===== config.mk =====
export PLATFORM = ihp-sg13g2
export DESIGN_NAME = cook_timer_ctrl
export DESIGN_NICKNAME = d
export VERILOG_FILES = /design/src/rtl/cook_timer_ctrl.sv
export SDC_FILE = /design/constraint.sdc
export NUM_CORES = 1
export LEC_CHECK = 0
export BUFFER_PORTS_ARGS = -buffer_cell sg13g2_buf_4
export CORE_AREA = 18 18 81 84
export DETAILED_ROUTE_END_ITERATION = 7
export DIE_AREA = 0 0 99 102
export PLACE_DENSITY = 0.77
export SYNTH_ARGS = -nofsm -noshare
export SYNTH_HDL_FRONTEND = slang
export SYNTH_SLANG_ARGS = --single-unit

===== constraint.sdc =====
create_clock -name clk -period 3.2 [get_ports clk]
set_input_delay 0.16 -clock clk [delete_from_list [all_inputs] [get_ports clk]]
set_output_delay 0.16 -clock clk [all_outputs]
set_load 0.02 [all_outputs]

===== src/rtl/cook_timer_ctrl.sv =====
// rtl/cook_timer_ctrl.sv - cook timer driving magnetron latch S/R pulses, seconds countdown.
// Optional door-pause/resume behaviour is enabled by defining PAUSE_RESUME_EN.
module cook_timer_ctrl #(
  parameter int TICKS_PER_SEC = 100,
  parameter int TIME_W        = 7
) (
  input  logic              clk,
  input  logic              rst_n,
  input  logic              start,
  input  logic              stop,
  input  logic              door_closed,
  input  logic              load,
  input  logic [TIME_W-1:0] load_val,
  output logic              set_p,
  output logic              rst_p,
  output logic [TIME_W-1:0] time_left,
  output logic              cooking,
  output logic              done
);

  localparam int PW = (TICKS_PER_SEC > 2) ? $clog2(TICKS_PER_SEC) : 1;
  localparam logic [PW-1:0] PS_LAST = PW'(TICKS_PER_SEC - 1);

  typedef enum logic [1:0] {IDLE, COOK, PAUSE, DONE} state_t;

  state_t             state, state_nx;
  logic [PW-1:0]      ps, ps_nx;
  logic [TIME_W-1:0]  tl_nx;
  logic               start_q;
  logic               start_edge;
  logic               set_nx, rst_nx;

  assign start_edge = start & ~start_q;

  always_ff @(posedge clk or negedge rst_n) begin
    if (!rst_n) begin
      state     <= IDLE;
      ps        <= '0;
      time_left <= '0;
      start_q   <= 1'b0;
      set_p     <= 1'b0;
      rst_p     <= 1'b0;
      cooking   <= 1'b0;
      done      <= 1'b0;
    end else begin
      state     <= state_nx;
      ps        <= ps_nx;
      time_left <= tl_nx;
      start_q   <= start;
      set_p     <= set_nx;
      rst_p     <= rst_nx;
      cooking   <= (state_nx == COOK);
      done      <= (state_nx == DONE);
    end
  end

  always_comb begin
    state_nx = state;
    ps_nx    = ps;
    tl_nx    = time_left;
    set_nx   = 1'b0;
    rst_nx   = 1'b0;
    case (state)
      IDLE: begin
        if (stop) begin
          tl_nx = '0;
        end else if (start_edge && door_closed && (time_left != '0)) begin
          state_nx = COOK;
          ps_nx    = '0;
          set_nx   = 1'b1;
        end else if (load) begin
          tl_nx = load_val;
        end
      end
      COOK: begin
        if (stop) begin
          state_nx = IDLE;
          tl_nx    = '0;
          rst_nx   = 1'b1;
        end else if (!door_closed) begin
          // Door takes precedence over an expiry landing in the same cycle.
          rst_nx = 1'b1;
`ifdef PAUSE_RESUME_EN
          state_nx = PAUSE;
`else
          state_nx = IDLE;
          tl_nx    = '0;
`endif
        end else if (ps == PS_LAST) begin
          ps_nx = '0;
          if (time_left <= TIME_W'(1)) begin
            tl_nx    = '0;
            state_nx = DONE;
            rst_nx   = 1'b1;
          end else begin
            tl_nx = time_left - 1'b1;
          end
        end else begin
          ps_nx = ps + 1'b1;
        end
      end
      PAUSE: begin
        if (stop) begin
          state_nx = IDLE;
          tl_nx    = '0;
        end else if (start_edge && door_closed) begin
          state_nx = COOK;
          ps_nx    = '0;
          set_nx   = 1'b1;
        end
      end
      DONE: begin
        if (stop) begin
          state_nx = IDLE;
        end else if (load) begin
          state_nx = IDLE;
          tl_nx    = load_val;
        end
      end
      default: state_nx = IDLE;
    endcase
  end

endmodule

==> After elaboration in Yosys (flattened, before gate mapping) <==
Cells that the tools add are included.
{ "totals": {"word_cells": 75, "reg_bits": 21, "output_inout_bits": 11} }
{ "classes": {"order_cmp": 1, "n_addsub": 2, "muxes": 39, "eq_ne": 16, "n_bitwise": 2, "n_reduce_logical": 7} }
{ "ops": {"columns": ["op", "count"], "rows": [
  ["7-bit two-way mux", 16],
  ["7-bit case mux with 4 select lines", 1],
  ["7-bit case mux with 3 select lines", 1],
  ["2-bit two-way mux", 10],
  ["2-bit inequality test, second input constant", 8],
  ["1-bit two-way mux", 9],
  ["2-bit case mux with 4 select lines", 1],
  ["7-bit by 1-bit adder with 7-bit output, second input constant", 1],
  ["7-bit == test, second input constant", 1],
  ["7-bit by 1-bit less-or-equal comparator with 1-bit output, second input constant", 1],
  ["7-bit AND reduction", 1],
  ["7-bit nonzero test", 1],
  ["7-bit by 1-bit subtractor with 7-bit output, second input constant", 1],
  ["2-bit == test, second input constant", 3],
  ["2-bit by 1-bit == test with 1-bit output, second input constant", 2],
  ["4-bit inequality test, second input constant", 1],
  ["4-bit AND reduction", 1],
  ["3-bit inequality test, second input constant", 1],
  ["3-bit nonzero test", 1],
  ["1-bit logical AND", 2],
  ["2-bit zero test", 1],
  ["1-bit case mux with 2 select lines", 1],
  ["1-bit AND", 1],
  ["1-bit inverter", 1]
]} }

==> Logic depth before layout (Yosys ltp) <==
Gate-level depths: netlist of the first run.
{ "logic_depth": {"depth_word": 8, "mapped_depth": 7, "ltp_nobuf": 6} }

==> Worst setup path after synthesis of the first run <==
No wires, ideal clock.
{ "synth_path": {"path_type": "reg-to-reg", "from": "register time_left[1]", "to": "register time_left[2]", "path_slack_ps": 1869, "path_stages_with_launch": 7, "setup_time_ps": 129, "synth_period_minus_slack_ps": 1331, "t_arrival_ps": 1202, "path_cell_list": "dfrbpq_1 -> nor4_2 -> nand3b_1 -> a21o_1 -> a221oi_1 -> a21oi_1 -> o21ai_1"} }
{ "synth_via": {"elab_chain_cells": 6} }
{ "synth_lines": {"columns": ["item", "line_no", "rtl"], "rows": [
  ["start: declaration", "16", "output logic [TIME_W-1:0] time_left,"],
  ["start signal: assignment", "48", "time_left <= tl_nx;"],
  ["7-bit by 1-bit subtractor with 7-bit output or 7-bit by 1-bit less-or-equal comparator with 1-bit output (tied branches)", "96, 91", null],
  ["7-bit two-way mux", "91", "if (time_left <= TIME_W'(1)) begin"],
  ["7-bit two-way mux", "89", "end else if (ps == PS_LAST) begin"],
  ["7-bit two-way mux", "80", "end else if (!door_closed) begin"],
  ["7-bit two-way mux", "76", "if (stop) begin"],
  ["7-bit case mux with 4 select lines", "63", "case (state)"]
]} }
Several ways; a longest one is shown, not always the timed one. The select of a mux whose other input is x is not followed.
A chain may end at the register's enable or synchronous reset.

==> Worst setup path after layout of the first run <==
{ "layout_path": {"from": "register time_left[0]", "to": "register time_left[2]"} }
The elaborated chain is that of the path after synthesis.

==> results of run 1 <==
-- kinds of logic after synthesis --
logic type,Yosys count,synth area share (%)
mux,1,0.8812
compound gates,35,16.82
simple gates,59,27.14
xor+xnor,5,3.525
flops,21,49.96
buf+inv,6,1.674
-- power breakdown --
part           switching, W  internal (W)
logic             0.0000354     0.0000329
registers         0.0000122      0.000374
clock network     0.0000578     0.0000341
total              0.000105      0.000441
-- per-layer routing --
metal | wire, µm | vias up | track usage, %
Metal4 | 48 | 0 | 0
Metal2 | 2017 | 453 | 14.72
Metal5 | 0 | - | 0
Metal3 | 1701 | 14 | 9.030
Metal1 | - | 533 | -
-- worst paths after layout --
path                                      to  slack (ps)  depth (start not counted)
worst min register to register         ps[6]         320                          1
max in group asynchronous            cooking        2520                          3
min in group asynchronous              ps[3]         170                          1
worst max register to register  time_left[2]        1630                          6
worst max-delay path            time_left[2]        1630                          6
worst min-delay path                 start_q          50                          1
-- flip-flops by register name, summed over array words and instances (netlist names) --
register,cells
set_p,1
time_left,7
ps,7
cooking,1
state,2
rst_p,1
start_q,1
done,1
-- critical path, stage by stage, from the launching register on --
cell and delay, ps:
dfrbpq_1 260, nor4_2 240, nand3b_1 180, a21o_1 190, a221oi_1 330, a21oi_1 140
o21ai_1 90
-- cell usage in the layout (no fill, tap or decap), drive strengths merged --
master and instances:
xnor2 4, a21o 2, nand2b 3, nand3 3, and2 9, nor2 13, xor2 1, a22oi 6
dfrbpq 21, o21ai 18, or2 1, nor3 7, inv 8, or3 1, nand2 9, a221oi 2
mux2 1, and3 1, nor4 3, a21oi 7, nand3b 3, and4 2, nand4 1, nor2b 3
buf 30
-- stage by stage --
step	setup slack [ps]	std cells	power, W	instance area (µm²)	util, %
CTS	1652	159	0.0005486	2462	61.40
detailed placement	1680	151	0.0004616	2400	59.86
global placement	1664	151	0.0004612	2400	59.86
finish	1629	159	0.0005470	2462	61.40
floorplan	1869	127	0.0004295	2059	-
global route	1434	159	0.0005684	2462	61.40
-- layout make-up --
cell class / count / area share, %
Inverter: 5 / 1.105
Clock inverter: 3 / 0.6632
Sequential cell: 21 / 41.78
Multi-Input combinational cell: 100 / 40.46
Clock buffer: 5 / 1.842
Timing Repair Buffer: 25 / 14.15
==> results by group, run 1 <==
Power
  – PD cells: 222.1 mW/mm²
  – Max IR drop VDD: ~1.8 mV
  – Leak Pwr: approximately 110 nW

Synthesis
  – Synth area leaders: dfrbpq_1 (50%), o21ai_1 (7.9%), nor2_1 (4.6%)
  – Prevailing post-synth register cell: dfrbpq_1
  – Top cells by count, synth: dfrbpq_1 (21), o21ai_1 (18), nor2_1 (13)
  – Ys Warns: 1
  – Post-synthesis sequential area ratio: about half
  – Synth area leader: dfrbpq_1
  – Most common cell in the netlist: dfrbpq_1
  – Synth Instances: 127
  – Post-Syn Area: ~0.0021 mm²
  – Yosys reg bits: 21
  – Synth top area share: 49.96%
  – Avg Cell Area, Syn: 16.22 µm²
  – Yosys cell types: 30
  – Syn Nets: 140

Setup path
  – Worst Path Max Fanout: 7
  – WP data required: 3270 ps
  – Worst setup SP type: register
  – Worst path arrival time: 1640 ps
  – R2R Path Start: time_left[0]
  – Critical path type: register to register
  – Critical Path Sink Type: register
  – Worst setup path startpoint: time_left[0]

Clock tree
  – CTS Buf Count: 5
  – Clock transition at path regs: ~70 ps
  – CTS root buf: buf_2
  – CTS tree: done
  – Clock Tree Buf Depth: 2
  – Htree depth: 2
  – Hold_buf cts: 0
  – Clock latency on the worst-skew pair: 200 ps
  – Clock sink count: 21
  – Post_cts resized: 0
  – Post-CTS setup buffers: 0

Drt
  – Initial DRC count: 51
  – First-pass DRT Iterations: 4
  – Final WL: 3767 µm
  – Routed Antenna Nets: 0
  – Routed length per placed instance: ~24 µm
  – Vias: 1000
  – Vias/cell: 6.289
  – DRC viols: 0

Final layout
  – Layout area overhead: 19.56%
  – Share of layout cells above drive strength 1: between 20% and 30%
  – Fillers: around 200
  – Area of the multi-input gates: 996.1 µm²
  – Layout Nets: 171
  – ANT cells: 0
  – FF/Latch Area: a little over 0.001 mm²

STA
  – Final setup viols: 0
  – Setup TNS: 0 ps
  – RSZ-0062 raised after global routing: false
  – Pins over their fanout limit: 0
  – Final Critical Period: ~1600 ps
  – Max Freq: 636.6 MHz
  – Max-slew violation count: 0
  – Slew margin rel.: between 80% and 90%
  – Final hold slack: around 48 ps
  – Skew final: around 11 ps
  – Final worst path period share: between 40% and 50%
  – Final hold violations: 0
  – Worst Tran Pin Value: roughly 350 ps

Floorplanning
  – Die X-Extent: approximately 99 µm
  – Starting Density: between 50% and 60%
  – Core Rows: 17
  – Io pins: 24
  – Die ar.: ~0.01 mm²
  – Die Y: 102 µm
  – Core area: 0.004010 mm²
  – Tap cells: 0

Hold path
  – Hold path start: start
  – Min-delay worst type: primary input to register

GRT
  – Vias in the first global route: 1067
  – First-pass GRT wire length: about 6400 µm
  – GRT Total Usage: slightly below 6%
  – Initial antenna violation count: 0
  – Pin count of the biggest net entering global routing: 9
  – Total grt overflow: 0

Place
  – GPL Wtd Cong: approximately 0.49
  – IO buf count: 23
  – HPWL Detailed: 2930 µm

Status
  – Status: finished, final reports clean

Flow run
  – Max Cap Viol: 0
(Power assumes the default switching activity.)
==> inputs of run 2 (changes only) <==
clock period = 1.63 ns   (was 3.2 ns; I/O delays follow)
==> results by group, run 2 (synthesized netlist as in run 1, its figures left out) <==
Status
  – Status: finished, final reports clean (unchanged)

Power
  – PD cells: 430.7 mW/mm² (was 222.1 mW/mm²)
  – Reg power frac: 70.5% (was 70.7%)
  – Combinational group share of total power: 12.9% (was 12.5%)
  – Clock power frac: 16.6% (was 16.8%)
  – Switching share of power: 19.34% (was 19.27%)
  – Net Switching: 0.0002085 W (was 0.0001054 W)
  – Leak Pwr: 110.1 nW (was 112.5 nW)
  – Internal power: 0.0008691 W (was 0.0004414 W)
  – Max IR drop VDD: 2.725 mV (was 1.794 mV)

Clock tree
  – Clock transition at path regs: 70 ps (about the same)
  – Htree depth: 2 (unchanged)
  – Clock Tree Buf Depth: 2 (unchanged)
  – CTS tree: done (unchanged)
  – Clock latency on the worst-skew pair: 200 ps (about the same)
  – CTS Buf Count: 5 (unchanged)
  – Clock sink count: 21 (unchanged)
  – Post_cts resized: 0 (unchanged)
  – CTS root buf: buf_2 (unchanged)

Setup path
  – Critical path type: primary input to register (was register to register)
  – CP max stage cell: dlygate4sd3_1 (was a221oi_1)
  – Worst setup path startpoint: start (was time_left[0])
  – Worst Path Max Fanout: 7 (unchanged)
  – Reg2reg setup slack: 160 ps (was 1630 ps)
  – Max incr delay on CP: 350 ps (was 330 ps)
  – CP most frequent cell: o21ai_1
  – Crit path buffers/inverters: 2 (was 0)
  – Worst path arrival time: 1560 ps (was 1640 ps)
  – CP Capture Point: time_left[4] (was time_left[2])
  – Worst setup SP type: primary input (was register)
  – Reg2reg path depth: 6 (unchanged)
  – Critical Path Sink Type: register (unchanged)
  – Crit path cell chain: dlygate4sd3_1, buf_4, nand3b_1, nor3_1, a21oi_1, o21ai_1, o21ai_1, o21ai_1 (was nor4_2, nand3b_1, a21o_1, a221oi_1, a21oi_1, o21ai_1)
  – Delay-heaviest family, CP: compound AO/OA/AOI/OAI gates (unchanged)
  – RR Endpoint: time_left[4] (was time_left[2])
  – R2R Path Start: state[1] (was time_left[0])
  – CP Depth: 8 (was 6)
  – WP data required: 1700 ps (was 3270 ps)

Drt
  – DR WL Metal3: 1739 µm (was 1701 µm)
  – WL Metal4: 176 µm (was 48 µm)
  – Vias: 1074 (was 1000)
  – Initial DRC count: 113 (was 51)
  – Vias/cell: 6.589 (was 6.289)
  – Final WL: 3947 µm (was 3767 µm)
  – Wl on Metal2: 2028 µm (was 2017 µm)
  – DRC viols: 0 (unchanged)
  – First-pass DRT Iterations: 4 (unchanged)
  – Routed length per placed instance: 24.21 µm (was 23.69 µm)
  – Routed Antenna Nets: 0 (unchanged)
  – Top Layer Used: Metal5 (was Metal4)

Final layout
  – Layout Nets: 175 (was 171)
  – Fillers: 200 (was 204)
  – Area of the multi-input gates: 996.1 µm² (unchanged)
  – Fin cells: 163 (was 159)
  – Commonest non-fill, non-tap cell in the layout: buf_4 (unchanged)
  – Layout area overhead: 21.50% (was 19.56%)
  – FF/Latch Area: 0.001029 mm² (unchanged)
  – Biggest regs: ps: 7 flops, time_left: 7 flops, state: 2 flops (unchanged)
  – Final Cell Area: 0.002502 mm² (was 0.002462 mm²)
  – Commonest cells after routing, fill and taps aside: buf_4 (23), dfrbpq_1 (21), o21ai_1 (18) (unchanged)
  – Share of layout cells above drive strength 1: 20.86% (was 20.75%)
  – ANT cells: 0 (unchanged)

STA
  – Max-slew violation count: 0 (unchanged)
  – Final Critical Period: ~1500 ps
  – Max Freq: 671.2 MHz
  – Setup TNS: 0 ps (unchanged)
  – Final hold violations: 0 (unchanged)
  – Final worst path period share: between 90% and 100%
  – Final hold slack: 55.66 ps (was 48.34 ps)
  – Slew margin rel.: 84.70% (was 86.24%)
  – Final worst slack: 140.0 ps (was 1629 ps)
  – Final setup viols: 0 (unchanged)
  – Skew final: 9.064 ps (was 10.74 ps)
  – RSZ-0062 raised after global routing: false (unchanged)
  – Pins over their fanout limit: 0 (unchanged)
  – Worst Tran Pin Value: 383.5 ps (was 345.0 ps)

GRT
  – Vias in the first global route: 1096 (was 1067)
  – Initial antenna violation count: 0 (unchanged)
  – Pin count of the biggest net entering global routing: 8 (was 9)
  – GRT Total Usage: 5.987% (was 5.799%)
  – Total grt overflow: 0 (unchanged)
  – First-pass GRT wire length: 6638 µm (was 6415 µm)

Flow run
  – Max Cap Viol: 0 (unchanged)

Floorplanning
  – Core area: 0.004010 mm² (unchanged)
  – Die Y: 102 µm (unchanged)
  – Die ar.: 0.01010 mm² (unchanged)
  – Tap cells: 0 (unchanged)
  – Starting Density: 51.36% (unchanged)
  – Core Rows: 17 (unchanged)
  – Io pins: 24 (unchanged)
  – Die X-Extent: 99 µm (unchanged)

Place
  – GPL Wtd Cong: 0.4645 (was 0.4901)
  – DP Area: 0.002415 mm² (was 0.002400 mm²)
  – HPWL Detailed: 3097 µm (was 2930 µm)
  – Post-Place Setup Slack: 123.7 ps (was 1680 ps)
  – IO buf count: 23 (unchanged)
  – Placed instance count: 153 (was 151)

Hold path
  – Min-delay worst type: primary input to register (unchanged)
## run 2: changes by cell type in the layout (fill, tap and decap cells not counted), sizes merged
cell,before,now
buf,30,33
dlygate4sd3,0,1
## run 2: timing repair
item                       in CTS  in global routing
setup endpoints to repair       0                  3
hold buffers                    1                  0
setup buffers                   0                  1
hold endpoints to repair        1                  0
## run 2: worst min path at each step
stage | to | start | slack (ps) | cells after the start
after global routing | time_left[6] | load_val[6] | 40 | 3
after floorplan | start_q | start | 110 | 0
final | time_left[6] | load_val[6] | 60 | 3
after detailed placement | start_q | start | 180 | 1
after global placement | start_q | start | 180 | 1
after CTS | time_left[6] | load_val[6] | 40 | 3
## run 2: area by class of cell
type / instances / share of cell area, %
Sequential cell: 21 / 41.12
Multi-Input combinational cell: 100 / 39.81
Timing Repair Buffer: 29 / 15.52
Clock buffer: 5 / 1.813
Inverter: 5 / 1.088
Clock inverter: 3 / 0.6526
## run 2: power groups by stage
stage / Combinational (W) / Clock, W / Sequential, W
finish: 0.000139 / 0.000179 / 0.000759
CTS: 0.000139 / 0.000186 / 0.000759
floorplan: 0.0000673 / 0 / 0.000776
global route: 0.000153 / 0.000208 / 0.000761
global placement: 0.000133 / 0 / 0.000770
detailed placement: 0.000136 / 0 / 0.000772
## run 2: routing by layer
layer | up-vias | GRT usage (%)
Metal1 | 540 | -
Metal2 | 486 | 14.57
Metal3 | 46 | 9.810
Metal4 | 2 | 0
Metal5 | - | 0
## run 2: tightest hold or removal path, cell delays in order
cell	delay, ps
buf_4	60
nand3_1	40
nand2_1	50
## run 2: stage by stage
stage | util (%) | total power, W
after floorplan | - | 0.0008433
after global placement | 60.23 | 0.0009036
after detailed placement | 60.23 | 0.0009082
after CTS | 62.17 | 0.001083
after global routing | 62.40 | 0.001122
final | 62.40 | 0.001078
==> inputs of run 3 (changes only) <==
CELL_PAD_IN_SITES_DETAIL_PLACEMENT = 0   (was default)
CELL_PAD_IN_SITES_GLOBAL_PLACEMENT = 2   (was default)
CORE_AREA = default   (was 18 18 81 84)
CORE_UTILIZATION = 36   (was default)
CTS_CLUSTER_DIAMETER = 30   (was default)
DIE_AREA = default   (was 0 0 99 102)
PLACE_DENSITY = 0.8   (was 0.77)
==> results by group, run 3 (synthesized netlist as in run 1, its figures left out) <==
STA
  – Final worst path period share: 90.99% (was 91.41%)
  – Worst Tran Pin Value: 285.5 ps (was 383.5 ps)
  – Pins over their fanout limit: 0 (unchanged)
  – Final setup viols: 0 (unchanged)
  – Slew margin rel.: 88.61% (was 84.70%)
  – Skew final: 7.122 ps (was 9.064 ps)
  – Final Critical Period: 1483 ps (was 1490 ps)
  – Max-slew violation count: 0 (unchanged)
  – Setup TNS: 0 ps (unchanged)
  – RSZ-0062 raised after global routing: false (unchanged)
  – Final hold violations: 0 (unchanged)
  – Max Freq: 674.3 MHz (was 671.2 MHz)

Floorplanning
  – Io pins: 24 (unchanged)
  – Core Rows: 19 (was 17)
  – Core area: 0.005412 mm² (was 0.004010 mm²)
  – Tap cells: 0 (unchanged)
  – Die Y: 110.6 µm (was 102 µm)
  – Die ar.: 0.01224 mm² (was 0.01010 mm²)
  – Starting Density: 38.05% (was 51.36%)
  – Die X-Extent: 110.6 µm (was 99 µm)

Clock tree
  – Clock transition at path regs: 50 ps (was 70 ps)
  – Clock Tree Buf Depth: 2 (unchanged)
  – Clock sink count: 21 (unchanged)
  – Clock latency on the worst-skew pair: 190 ps (was 200 ps)
  – Htree depth: 2 (unchanged)
  – CTS root buf: buf_4 (was buf_2)
  – CTS Buf Count: 5 (unchanged)
  – CTS tree: done (unchanged)

Final layout
  – Share of layout cells above drive strength 1: 20.00% (was 20.86%)
  – Layout Nets: 177 (was 175)
  – ANT cells: 0 (unchanged)
  – Commonest non-fill, non-tap cell in the layout: buf_4 (unchanged)
  – Layout area overhead: 23.44% (was 21.50%)
  – Commonest cells after routing, fill and taps aside: buf_4 (28), dfrbpq_1 (21), o21ai_1 (18) (was buf_4 (23), dfrbpq_1 (21), o21ai_1 (18))
  – Fillers: 333 (was 200)
  – Biggest regs: ps: 7 flops, time_left: 7 flops, state: 2 flops (unchanged)

Place
  – GPL Wtd Cong: 0.5074 (was 0.4645)
  – HPWL Detailed: 3209 µm (was 3097 µm)
  – IO buf count: 23 (unchanged)

Hold path
  – Min-delay worst type: primary input to register (unchanged)

Drt
  – Initial DRC count: 32 (was 113)
  – Final WL: 4198 µm (was 3947 µm)
  – Routed Antenna Nets: 0 (unchanged)
  – DRC viols: 0 (unchanged)
  – Routed length per placed instance: 25.44 µm (was 24.21 µm)
  – Vias: 1005 (was 1074)
  – Vias/cell: 6.091 (was 6.589)
  – First-pass DRT Iterations: 4 (unchanged)

Power
  – PD cells: 451.0 mW/mm² (was 430.7 mW/mm²)
  – Max IR drop VDD: 2.868 mV (was 2.725 mV)
  – Final Total Pwr: 0.001146 W (was 0.001078 W)
  – Leak Pwr: 191.0 nW (was 110.1 nW)

Setup path
  – Critical path type: register to register (was primary input to register)
  – WP data required: 1700 ps (about the same)
  – Worst Path Max Fanout: 7 (unchanged)
  – Worst path arrival time: 1550 ps (was 1560 ps)
  – Critical Path Sink Type: register (unchanged)
  – Worst setup SP type: register (was primary input)

GRT
  – Vias in the first global route: 1117 (was 1096)
  – Metal3 Use GR: 8.539% (was 9.810%)
  – Most crowded layer after global routing: Metal2 (unchanged)
  – Metal2 Use GR: 12.52% (was 14.57%)
  – First-pass GRT wire length: 6897 µm (was 6638 µm)
  – Total grt overflow: 0 (unchanged)
  – Initial antenna violation count: 0 (unchanged)
  – Pin count of the biggest net entering global routing: 9 (was 8)
  – Metal4 GRT Util: 0% (unchanged)
  – GRT Total Usage: 5.145% (was 5.987%)

Status
  – Status: finished, final reports clean (unchanged)

Flow run
  – Max Cap Viol: 0 (unchanged)
[run 3: cell count changes in the layout (fill, tap and decap cells not counted)]
cell / change
buf_1: +3
buf_4: +5
buf_2: -6
[run 3: power by group]
group	internal [W]	switching, W
Clock	0.000119	0.000123
Combinational	0.0000673	0.0000727
Sequential	0.000739	0.0000250
[run 3: timing repair]
| action | in CTS | in global routing |
|---|---|---|
| resized for setup | 0 | 0 |
| endpoints found under the hold margin | 1 | 0 |
| setup buffers | 0 | 0 |
| setup endpoints to repair | 0 | 0 |
| hold buffers | 1 | 0 |
[run 3: final cells by class]
| type | instances | area [µm²] | share of cell area [%] |
|---|---|---|---|
| clock inverter | 3 | 16.33 | 0.6424 |
| timing repair buffer | 31 | 401.0 | 15.77 |
| inverter | 5 | 27.22 | 1.071 |
| multi-input combinational | 100 | 996.1 | 39.19 |
| clock buffer | 5 | 72.58 | 2.855 |
| sequential | 21 | 1029 | 40.47 |
[run 3: layer usage]
metal	part of all wire, %	wire, µm
Metal2	51	2149
Metal3	47	1956
Metal4	2.2	92
Metal5	0	0
[run 3: worst paths after layout]
| kind | start | endpoint | slack, ps | cells past startpoint |
|---|---|---|---|---|
| max | time_left[0] | time_left[1] | 150 | 7 |
| min | load_val[6] | time_left[6] | 50 | 3 |
| max reg2reg | time_left[0] | time_left[1] | 150 | 7 |
| min reg2reg | ps[6] | ps[6] | 300 | 1 |
| max in group asynchronous | rst_n | time_left[5] | 1220 | 2 |
| min in group asynchronous | rst_n | ps[2] | 100 | 1 |
[run 3: worst max-delay path, cell delays in order, from the launching register on]
cell and delay (ps):
dfrbpq_1 250, nor4_2 250, nand3b_1 180, a21o_1 180
a221oi_1 150, buf_1 160, a21oi_1 90, o21ai_1 90
[run 3: per-stage QoR]
stage	area (µm²)	instances	worst slack [ps]	hold slack (ps)	utilization [%]
after detailed placement	2437	156	193.8	177.1	45.02
final	2542	165	146.9	50.62	46.97
after floorplan	2059	127	299.2	113.7	-
after global placement	2437	156	269.0	176.8	45.02
after global routing	2542	165	20.79	45.69	46.97
after CTS	2542	165	159.4	42.49	46.97
